$ cat config.mk
export PLATFORM = asap7
export DESIGN_NAME = serial_word_loader
export DESIGN_NICKNAME = d
export VERILOG_FILES = /design/src/rtl/serial_loader_pkg.sv /design/src/rtl/sat_counter.sv /design/src/rtl/serial_word_loader.sv
export SDC_FILE = /design/constraint.sdc
export NUM_CORES = 1
export LEC_CHECK = 0
export BUFFER_PORTS_ARGS = -buffer_cell BUFx2_ASAP7_75t_R
export CAP_MARGIN = 10
export CORE_UTILIZATION = 41
export CORNER = WC
export DETAILED_ROUTE_END_ITERATION = 7
export GPL_ROUTABILITY_DRIVEN = 0
export GPL_TIMING_DRIVEN = 0
export SYNTH_ARGS = -nofsm -noshare
export SYNTH_HDL_FRONTEND = slang
export SYNTH_SLANG_ARGS = --single-unit
$ cat constraint.sdc
# times in ps, capacitances in fF
create_clock -name Clk -period 310 [get_ports Clk]
set_input_delay 46.5 -clock Clk [delete_from_list [all_inputs] [get_ports Clk]]
set_output_delay 46.5 -clock Clk [all_outputs]
set_load 10 [all_outputs]
$ cat src/rtl/serial_loader_pkg.sv
// Shared types and defaults for the serial word loader and its error counter.
package serial_loader_pkg;

    typedef enum logic [1:0] {
        IDLE   = 2'd0,
        DATA   = 2'd1,
        PARITY = 2'd2,
        STOP   = 2'd3
    } state_t;

    localparam int WIDTH_DEF = 4;
    localparam int ERRW_DEF  = 4;

endpackage

$ cat src/rtl/sat_counter.sv
// Saturating up-counter with synchronous clear; clear has priority over increment.
module sat_counter #(
    parameter int W = 4
) (
    input  logic         clk_sys,
    input  logic         rst_b,
    input  logic         inc,
    input  logic         clr,
    output logic [W-1:0] cnt
);

    always_ff @(posedge clk_sys or negedge rst_b) begin
        if (!rst_b) begin
            cnt <= '0;
        end else if (clr) begin
            cnt <= '0;
        end else if (inc && (cnt != {W{1'b1}})) begin
            cnt <= cnt + 1'b1;
        end
    end

endmodule

$ cat src/rtl/serial_word_loader.sv
// Strobe-timed serial framer: start, WIDTH data bits LSB-first, optional even parity, stop.
// Good frames update D with a one-cycle load pulse for the downstream load register.
//
// state  | meaning
// IDLE   | waiting for a start bit (sdata=0 on a strobe)
// DATA   | shifting in WIDTH data bits, LSB first
// PARITY | sampling the even-parity bit
// STOP   | sampling the stop bit and reporting the frame outcome
module serial_word_loader
    import serial_loader_pkg::*;
#(
    parameter int WIDTH     = WIDTH_DEF,
    parameter bit PARITY_EN = 1'b1,
    parameter int ERRW      = ERRW_DEF
) (
    input  logic             Clk,
    input  logic             reset,
    input  logic             bit_en,
    input  logic             sdata,
    input  logic             err_clr,
    output logic [WIDTH-1:0] D,
    output logic             load,
    output logic             busy,
    output logic             frame_err,
    output logic             parity_err,
    output logic [ERRW-1:0]  err_cnt
);

    localparam int CW = (WIDTH > 1) ? $clog2(WIDTH) : 1;
    localparam logic [CW-1:0] LAST_BIT = CW'(WIDTH - 1);

    state_t           state;
    state_t           state_nxt;
    logic [CW-1:0]    bit_cnt;
    logic [WIDTH-1:0] shreg;
    logic             p_ok;

    logic             start_sample;
    logic             data_sample;
    logic             parity_sample;
    logic             load_nxt;
    logic             frame_err_nxt;
    logic             parity_err_nxt;

    always_ff @(posedge Clk or negedge reset) begin
        if (!reset) begin
            state <= IDLE;
        end else begin
            state <= state_nxt;
        end
    end

    always_comb begin
        state_nxt = state;
        if (bit_en) begin
            case (state)
                IDLE:    if (!sdata) state_nxt = DATA;
                DATA:    if (bit_cnt == LAST_BIT) state_nxt = PARITY_EN ? PARITY : STOP;
                PARITY:  state_nxt = STOP;
                STOP:    state_nxt = IDLE;
                default: state_nxt = IDLE;
            endcase
        end
    end

    always_comb begin
        start_sample   = bit_en && (state == IDLE) && !sdata;
        data_sample    = bit_en && (state == DATA);
        parity_sample  = bit_en && (state == PARITY);
        load_nxt       = 1'b0;
        frame_err_nxt  = 1'b0;
        parity_err_nxt = 1'b0;
        if (bit_en && (state == STOP)) begin
            // a bad stop bit masks any parity problem in the same frame
            if (!sdata) begin
                frame_err_nxt = 1'b1;
            end else if (PARITY_EN && !p_ok) begin
                parity_err_nxt = 1'b1;
            end else begin
                load_nxt = 1'b1;
            end
        end
    end

    assign busy = (state != IDLE);

    always_ff @(posedge Clk or negedge reset) begin
        if (!reset) begin
            bit_cnt <= '0;
            shreg   <= '0;
            p_ok    <= 1'b0;
        end else begin
            if (start_sample) begin
                bit_cnt <= '0;
            end else if (data_sample) begin
                shreg[bit_cnt] <= sdata;
                bit_cnt        <= bit_cnt + 1'b1;
            end
            if (parity_sample) begin
                p_ok <= ~(^shreg ^ sdata);
            end
        end
    end

    always_ff @(posedge Clk or negedge reset) begin
        if (!reset) begin
            D          <= '0;
            load       <= 1'b0;
            frame_err  <= 1'b0;
            parity_err <= 1'b0;
        end else begin
            load       <= load_nxt;
            frame_err  <= frame_err_nxt;
            parity_err <= parity_err_nxt;
            if (load_nxt) begin
                D <= shreg;
            end
        end
    end

    sat_counter #(
        .W (ERRW)
    ) u_err_cnt (
        .clk_sys (Clk),
        .rst_b   (reset),
        .inc     (frame_err | parity_err),
        .clr     (err_clr),
        .cnt     (err_cnt)
    );

endmodule

==> results by group, run 1 <==
Outcome
  – Status: finished, violations left
  – Failing checks: negative setup slack

Flow run
  – Max cap viols: 0

Global route
  – Largest net degree at the start of global routing: 21
  – Total grt overflow: 0
  – Vias in the first global route: between 1000 and 1500
  – GRT Total Usage: 5.274%
  – Global-route wire length before repair: ~450 um

Yosys
  – Top-area cell type share of the netlist area: 50.73%
  – Yosys top cell by area: DFFASRHQNx1
  – Most common cell in the netlist: DFFASRHQNx1
  – Synth area leaders: DFFASRHQNx1 (51%), NAND2x1 (6.4%), OA21x2 (5.5%)
  – Synth unique cells: 25
  – Mean Syn Cell Area: 0.1451 um^2
  – Register area share after synthesis: 50.73%
  – Synth Instances: about 100
  – Fraction of registers with async set/reset: between 90% and 100%
  – Mapped cell area: 14.94 um^2
  – Synth Register Bits: 20
  – Ys Warns: 1
  – Main flop type after synthesis: DFFASRHQNx1
  – Post-synth top cells: DFFASRHQNx1 (20), INVx1 (17), NAND2x1 (11), OA21x2 (8), OR3x1 (5)

Power and ir drop
  – Sequential power share: 31.9%
  – Combinational fraction of design power: between 50% and 60%
  – Psw: between 100 and 150 uW
  – Leakage power: around 220 nW
  – Sw frac: 41.11%
  – Clock power share: between 10 and 15%
  – Total power: between 300 and 400 uW
  – Power Density: 14710 nW/um^2
  – Internal Power: about 180 uW
  – Worst IR Drop VDD: about 4500 uV

STA
  – Minimum clock period: between 300 and 400 ps
  – Worst clock skew: 5.698 ps
  – Rel. slew slack: around 58%
  – Worst-Margin Slew: approximately 140 ps
  – Final worst path period share: 107.1%
  – Fin. max-slew vios: 0
  – Fmax: ~3000 MHz
  – Setup ws final: -22.09 ps
  – RSZ-0062 raised after global routing: true
  – Endpoints failing hold: 0
  – # setup viols final: 12

Clocking
  – Worst-Skew Late Latency: a little under 70 ps
  – Num CTS Buffers: 3
  – CTS tree: built
  – Root Driver: BUFx2
  – Clock sinks: 20
  – H-Tree Depth: 1
  – Clock transition at path regs: ~52 ps
  – CTS Buffer Depth: 2

Critical path
  – CP max-delay cell: DFFASRHQNx1
  – Worst R2R Start: state[0]
  – Crit Path Category: reg2reg
  – R2R setup slack: -22 ps
  – CP top delay family: flip-flops
  – CP Max Fanout: 4
  – Worst Setup End Kind: flop
  – CP Buf/Inv Count: 2
  – Worst path required time: roughly 350 ps
  – CP cell instances: BUFx3, OR4x1, BUFx3, OAI21x1
  – Most used cell, CP: BUFx3
  – Cell count of the worst reg-to-reg path: 4
  – Crit path largest cell delay: 131 ps
  – Worst Path Arrival: between 300 and 400 ps
  – CP Launch Type: flop
  – Worst R2R End: bit_cnt[0]

Layout
  – Final net count: approximately 170
  – Layout fillers: approximately 180
  – Multi-input logic area: 6.211 um^2
  – Fin area: ~20 um^2
  – Area delta synth->final: 37.86%
  – Ant diodes: 0
  – Non-Filler Instances: 203
  – Sequential cell area: 7.582 um^2
  – Share of cells above drive strength 1: ~45%

Hold path
  – Worst min path class: in2reg
  – Hold endpoint: u_err_cnt.cnt[3]
  – HP Start: err_clr
  – Hold depth: 3

Floorplan
  – Core ar.: between 30 and 40 um^2
  – Chip Width: between 8 and 9 um
  – Die area: 64.59 um^2
  – Rows: 22
  – Starting density of the core: around two fifths
  – I/O pin count: 17
  – Chip height: ~8.0 um

Detailed routing
  – Drt drc: 0
  – Vias: roughly 1100
  – WL final: approximately 260 um
  – Routed len/inst: approximately 1.3 um
  – DR iter-0 viols: 37
  – Pre-antenna DRT Iters: 2
  – DRT antenna net count: 0
  – Avg Vias per Cell: ~5.2

Placed design
  – Detail Placement HPWL: around 180 um
  – Inst Count DP: about 180
  – DP Area: around 18 um^2
  – Port Buffer Count: 15
[state kept, by name, indices dropped and copies added, names as in the netlist]
name / count
u_err_cnt.cnt: 4
D: 4
frame_err: 1
parity_err: 1
load: 1
shreg: 4
state: 2
bit_cnt: 2
p_ok: 1
[repair_timing]
item	4_1_cts	5_1_grt
pin swaps	5	7
hold buffers	2	0
cloned	1	0
setup buffers	12	3
resized for setup	9	7
endpoints found under the hold margin	21	0
endpoints found under the setup margin	14	19
[cell usage in the layout, fill, tap and decap left out, types with 4 or more instances in the layout]
| master | synthesis | routed |
|---|---|---|
| OA211x2 | 4 | 4 |
| BUFx2 | 4 | 28 |
| OA21x2 | 8 | 8 |
| INVx1 | 17 | 15 |
| DFFASRHQNx1 | 20 | 20 |
| OR3x1 | 5 | 5 |
| TIEHIx1 | 1 | 20 |
| INVx2 | 2 | 4 |
| NAND2x1 | 11 | 10 |
| BUFx6f | 2 | 4 |
| BUFx3 | 0 | 10 |
[worst max-delay path by stage]
| stage | slack (ps) | end | startpoint | cells after the start |
|---|---|---|---|---|
| after floorplan | -16 | shreg[3] | bit_cnt[1] | 4 |
| after global placement | -34 | bit_cnt[1] | state[0] | 4 |
| after detailed placement | -36 | bit_cnt[1] | state[0] | 4 |
| after CTS | -21 | shreg[2] | state[0] | 4 |
| after global routing | -26 | shreg[2] | state[0] | 4 |
| final | -22 | bit_cnt[0] | state[0] | 4 |
[routing by layer]
layer	track usage (%)	wire, um	up-vias
M3	11.14	135	39
M2	11.09	99	596
M4	1.699	16	9
M5	1.785	6	0
M6	0	0	0
M1	-	-	420
M7	0	0	-
[through the flow]
stage | hold WS [ps] | setup WS, ps | setup TNS (ps) | utilization, %
final | 3.504 | -22.09 | -141.7 | 57.86
after global routing | 2.987 | -25.85 | -218.0 | 57.86
after CTS | 2.928 | -20.81 | -126.1 | 56.96
after detailed placement | 63.71 | -35.85 | -153.7 | 51.72
after global placement | 63.26 | -33.95 | -133.6 | 51.72
after floorplan | 18.25 | -15.92 | -54.87 | -
[power by group through the flow]
stage          sequential [mW]  combinational [mW]  clock, mW
3_3_place_gp             0.103               0.145          0
4_1_cts                 0.0971               0.169     0.0349
6_report                0.0968               0.172     0.0341
5_1_grt                 0.0984               0.180     0.0363
2_1_floorplan            0.101               0.127          0
3_5_place_dp             0.103               0.146          0
[layout make-up]
type,instances,area share [%]
timing repair buffer,33,13.09
tie,20,4.246
inverter,20,4.742
clock buffer,4,1.911
tap,44,6.228
multi-input combinational,56,30.15
buffer,6,2.831
sequential,20,36.80
[worst reg2reg max path: stages, from the launching register on]
cell	delay (ps)
DFFASRHQNx1	131
BUFx3	49
OR4x1	71
BUFx3	38
OAI21x1	12
[cells by family (layout without fill, tap and decap cells)]
logic type,after synthesis,after routing,synth area share [%]
flip-flops,20,20,50.73
AND/OR/NAND/NOR,31,31,19.51
other,1,20,0.2927
AO/OA/AOI/OAI,21,21,14.83
buffers and inverters,26,63,10.24
XOR/XNOR,4,4,4.390
Note: power is estimated with default switching activity, not from simulation.
==> inputs of run 2 (changes only) <==
PLACE_DENSITY = 0.74   (was unset)
==> results by group, run 2 (same netlist as run 1, synthesis figures left out) <==
Critical path
  – CP Buf/Inv Count: 2 (unchanged)
  – Most used cell, CP: BUFx3
  – Crit path largest cell delay: 99 ps (-32 ps)
  – Worst Path Arrival: 365 ps (-3 ps)
  – CP Max Fanout: 5 (+1)
  – CP max-delay cell: DFFASRHQNx1
  – CP cell instances: BUFx3, BUFx3, OR4x1, OAI21x1, AND2x4
  – CP top delay family: flip-flops
  – Worst path required time: 354 ps (+7 ps)
  – CP Launch Type: flop
  – Worst Setup End Kind: flop
  – Crit Path Category: reg2reg

Outcome
  – Status: finished, violations left
  – Failing checks: negative setup slack

STA
  – Fin. max-slew vios: 0 (unchanged)
  – Final worst path period share: 103.8% (-3.4 points)
  – # setup viols final: 9 (-3)
  – Setup ws final: -11.66 ps (+10.44 ps)
  – Endpoints failing hold: 0 (unchanged)
  – Rel. slew slack: 57.83% (+0.32 points)
  – Worst-Margin Slew: 135.0 ps (-1.036 ps)
  – Fmax: 3109 MHz (+3.2%)
  – Minimum clock period: 321.7 ps (-10.44 ps)
  – RSZ-0062 raised after global routing: true
  – Worst clock skew: 7.736 ps (+2.038 ps)

Detailed routing
  – Vias: 1109 (+4.2%)
  – Avg Vias per Cell: 5.231 (-0.20%)
  – DRT antenna net count: 0 (unchanged)
  – DR iter-0 viols: 20 (-46%)
  – Routed len/inst: 1.278 um (+0.97%)
  – Drt drc: 0 (unchanged)
  – WL final: 271 um (+5.4%)
  – Pre-antenna DRT Iters: 2 (unchanged)

Hold path
  – Worst min path class: in2async

Layout
  – Layout fillers: 182 (unchanged)
  – Fin area: 21.24 um^2 (+3.1%)
  – Fin util: 59.66% (+1.8 points)
  – Ant diodes: 0 (unchanged)
  – Sequential cell area: 7.582 um^2 (unchanged)
  – Most common cell after layout, fill and taps aside: BUFx2
  – Most frequent cells in the layout: BUFx2 (32), DFFASRHQNx1 (20), TIEHIx1 (20)
  – Multi-input logic area: 6.197 um^2 (-0.23%)
  – Share of cells above drive strength 1: 47.02% (+2.4 points)
  – Final net count: 174 (+5.5%)
  – Area delta synth->final: 42.15%
  – Biggest regs: D: 4 flops, shreg: 4 flops, u_err_cnt.cnt: 4 flops

Clocking
  – H-Tree Depth: 1 (unchanged)
  – CTS Buffer Depth: 2 (unchanged)
  – Clock sinks: 20 (unchanged)
  – Worst-Skew Late Latency: 71 ps (+3 ps)
  – CTS tree: built
  – Root Driver: BUFx2
  – Num CTS Buffers: 3 (unchanged)
  – Clock transition at path regs: 58 ps (+6 ps)

Floorplan
  – Core ar.: 35.60 um^2 (unchanged)
  – Chip height: 8.037 um (unchanged)
  – Die area: 64.59 um^2 (unchanged)
  – Starting density of the core: 41.97% (unchanged)
  – I/O pin count: 17 (unchanged)
  – Chip Width: 8.037 um (unchanged)
  – Rows: 22 (unchanged)

Global route
  – GRT Total Usage: 5.298% (+0.023 points)
  – Global-route wire length before repair: 444 um (-1.3%)
  – Vias in the first global route: 1044 (+1.6%)
  – Largest net degree at the start of global routing: 21 (unchanged)
  – Total grt overflow: 0 (unchanged)

Placed design
  – Port Buffer Count: 15 (unchanged)
  – Detail Placement HPWL: 173.9 um (-2.7%)
  – DP Area: 18.41 um^2 (unchanged)

Power and ir drop
  – Worst IR Drop VDD: 3888 uV (-14%)
  – Leakage power: 228.4 nW (+4.0%)
  – Power Density: 14830 nW/um^2 (+0.83%)

Flow run
  – Max cap viols: 0 (unchanged)
run 2: area by class of cell:
| class | count | share of cell area [%] |
|---|---|---|
| Clock inverter | 1 | 0.3432 |
| Buffer | 6 | 2.745 |
| Timing Repair Buffer | 42 | 16.27 |
| Clock buffer | 3 | 1.030 |
| Multi-Input combinational cell | 56 | 29.17 |
| Sequential cell | 20 | 35.69 |
| Inverter | 20 | 4.598 |
| Tap cell | 44 | 6.040 |
| Tie cell | 20 | 4.118 |
run 2: repair_timing:
action                                 CTS  global route
pin swaps                                6             3
cloned                                   0             1
setup buffers                           16             7
endpoints found under the hold margin   21             0
setup endpoints to repair               18            22
resized for setup                       10             9
hold buffers                             3             0
run 2: final timing paths:
check / startpoint / end / slack (ps) / depth (start not counted)
min in group Clk: sdata / shreg[0] / 18 / 2
worst max register to register: state[0] / shreg[2] / -12 / 5
worst min-delay path: reset / state[1] / 4 / 2
worst min register to register: shreg[1] / shreg[1] / 99 / 1
max in group asynchronous: reset / load / 264 / 2
worst max-delay path: state[0] / shreg[2] / -12 / 5
run 2: where the power goes:
part | leakage [nW] | total [mW] | switching (mW) | internal, mW
Clock | 3.89 | 0.0281 | 0.0191 | 0.00895
Sequential | 45.5 | 0.0951 | 0.0134 | 0.0816
Combinational | 179 | 0.192 | 0.0984 | 0.0933
Total | 228 | 0.315 | 0.131 | 0.184
run 2: per-layer routing:
layer | vias up | wire [um] | track usage [%]
M5 | 0 | 6 | 1.851
M7 | - | 0 | 0
M3 | 51 | 150 | 11.73
M4 | 10 | 19 | 1.762
M1 | 438 | - | -
M2 | 610 | 95 | 10.41
M6 | 0 | 0 | 0
run 2: per-stage QoR:
step	worst slack (ps)	hold slack, ps	std cells	TNS [ps]	total power [mW]
final	-11.66	4.250	212	-60.16	0.3151
after global placement	-33.35	63.76	181	-139.3	0.2466
after CTS	-24.99	5.493	204	-140.4	0.3006
after detailed placement	-35.37	65.36	181	-155.8	0.2490
after global routing	-19.85	4.661	212	-132.4	0.3257
after floorplan	-15.92	18.25	122	-54.87	0.2280
==> inputs of run 3 (changes only) <==
SETUP_SLACK_MARGIN = 10.0   (was unset)
==> results by group, run 3 (same netlist as run 1, synthesis figures left out) <==
Outcome
  – Status: finished, violations left
  – Failing checks: negative setup slack

Layout
  – Layout fillers: 188 (+3.3%)
  – Share of cells above drive strength 1: 47.56% (+0.54 points)
  – Fin area: 21.59 um^2 (+1.6%)
  – Most frequent cells in the layout: BUFx2 (26), DFFASRHQNx1 (20), TIEHIx1 (20)
  – Area delta synth->final: 44.49%
  – Most common cell after layout, fill and taps aside: BUFx2
  – Fin util: 60.65% (+0.98 points)
  – Final net count: 170 (-2.3%)
  – Biggest regs: D: 4 flops, shreg: 4 flops, u_err_cnt.cnt: 4 flops
  – Ant diodes: 0 (unchanged)

Power and ir drop
  – Total power: 313.2 uW (-0.61%)
  – Leakage power: 247.8 nW (+8.5%)
  – Worst IR Drop VDD: 3570 uV (-8.2%)
  – Power Density: 14500 nW/um^2 (-2.2%)

Floorplan
  – Chip height: 8.037 um (unchanged)
  – I/O pin count: 17 (unchanged)
  – Rows: 22 (unchanged)
  – Starting density of the core: 41.97% (unchanged)
  – Core ar.: 35.60 um^2 (unchanged)
  – Die area: 64.59 um^2 (unchanged)
  – Chip Width: 8.037 um (unchanged)

Clocking
  – Clock sinks: 20 (unchanged)
  – H-Tree Depth: 1 (unchanged)
  – Worst-Skew Late Latency: 70 ps (about the same)
  – CTS Buffer Depth: 2 (unchanged)
  – Clock transition at path regs: 55 ps (-3 ps)
  – CTS tree: built
  – Num CTS Buffers: 3 (unchanged)
  – Root Driver: BUFx2

Critical path
  – Worst Setup End Kind: flop
  – Worst path required time: 353 ps (about the same)
  – Crit Path Category: reg2reg
  – CP Max Fanout: 3 (-2)
  – CP Launch Type: flop
  – R2R setup slack: -13 ps (-2 ps)
  – Worst Path Arrival: 366 ps (about the same)

Detailed routing
  – Avg Vias per Cell: 5.154 (-1.5%)
  – M4 Wirelength: 19 um (unchanged)
  – Drt drc: 0 (unchanged)
  – Routed len/inst: 1.298 um (+1.5%)
  – Wl on M2: 99 um (+4.2%)
  – Vias: 1072 (-3.3%)
  – Pre-antenna DRT Iters: 2 (unchanged)
  – WL final: 270 um (-0.37%)
  – DR iter-0 viols: 16 (-20%)
  – Detailed-routed wire length on M3: 143 um (-4.7%)
  – DRT antenna net count: 0 (unchanged)

Hold path
  – Worst min path class: in2async

Global route
  – Total grt overflow: 0 (unchanged)
  – Global-route wire length before repair: 452 um (+1.8%)
  – GRT Total Usage: 5.409% (+0.11 points)
  – Largest net degree at the start of global routing: 21 (unchanged)
  – Vias in the first global route: 1069 (+2.4%)

STA
  – Fmax: 3093 MHz (-0.52%)
  – Rel. slew slack: 57.79% (about the same)
  – Setup tns final: -91.71 ps (-31.55 ps)
  – Minimum clock period: 323.3 ps (+1.671 ps)
  – Worst clock skew: 7.285 ps (-0.4510 ps)
  – # setup viols final: 12 (+3)
  – RSZ-0062 raised after global routing: true
  – Worst-Margin Slew: 135.1 ps (+0.1199 ps)
  – Setup ws final: -13.33 ps (-1.671 ps)
  – Final worst path period share: 104.3% (+0.54 points)
  – Endpoints failing hold: 0 (unchanged)
  – Fin. max-slew vios: 0 (unchanged)

Placed design
  – Place WS: -36.27 ps (-0.9007 ps)
  – DP Area: 18.43 um^2 (about the same)
  – Detail Placement HPWL: 173.1 um (-0.46%)
  – Port Buffer Count: 15 (unchanged)

Flow run
  – Max cap viols: 0 (unchanged)
## run 3: final timing paths
| kind | startpoint | end | depth (start not counted) |
|---|---|---|---|
| setup / recovery | state[0] | shreg[2] | 4 |
| hold / removal | reset | state[1] | 2 |
| setup reg to reg | state[0] | shreg[2] | 4 |
| hold reg to reg | shreg[1] | shreg[1] | 1 |
| max in group asynchronous | reset | D[2] | 2 |
| min in group Clk | sdata | shreg[0] | 2 |
## run 3: power by group
part           internal, mW  switching (mW)
Sequential           0.0816          0.0147
Clock               0.00894          0.0185
Combinational        0.0921          0.0970
## run 3: repair_timing
action | 4_1_cts | 5_1_grt
endpoints found under the setup margin | 23 | 22
endpoints found under the hold margin | 21 | 0
cloned | 1 | 0
setup buffers | 17 | 2
hold buffers | 3 | 0
gates resized for setup | 22 | 16
pin swaps | 6 | 4
## run 3: per-stage QoR
step | hold slack, ps | instances
after floorplan | 18.25 | 122
after global placement | 63.77 | 181
after detailed placement | 64.24 | 181
after CTS | 5.798 | 206
after global routing | 7.526 | 208
final | 7.280 | 208
## run 3: area by class of cell
| type | count | area, um^2 | area share (%) |
|---|---|---|---|
| plain buffers | 6 | 0.5832 | 2.701 |
| clock buffers | 3 | 0.2187 | 1.013 |
| clock inverters | 1 | 0.07290 | 0.3376 |
| inverters | 20 | 1.006 | 4.659 |
| multi-input cells | 56 | 6.401 | 29.64 |
| flip-flops and latches | 20 | 7.582 | 35.11 |
| well taps | 44 | 1.283 | 5.942 |
| tie cells | 20 | 0.8748 | 4.051 |
| repair buffers | 38 | 3.572 | 16.54 |
## run 3: worst max-delay path, cell delays in order (launching register included)
cell and delay [ps]:
DFFASRHQNx1 129, BUFx3 48, OR4x1 63, OAI21x1 25, AND2x4 30
## run 3: per-layer routing
metal	vias up	global-route usage, %	part of all wire [%]
M1	430	-	-
M2	596	10.70	37
M3	37	11.68	53
M4	9	1.888	7.0
M5	0	2.115	3.0
M6	0	0	0
M7	-	0	0
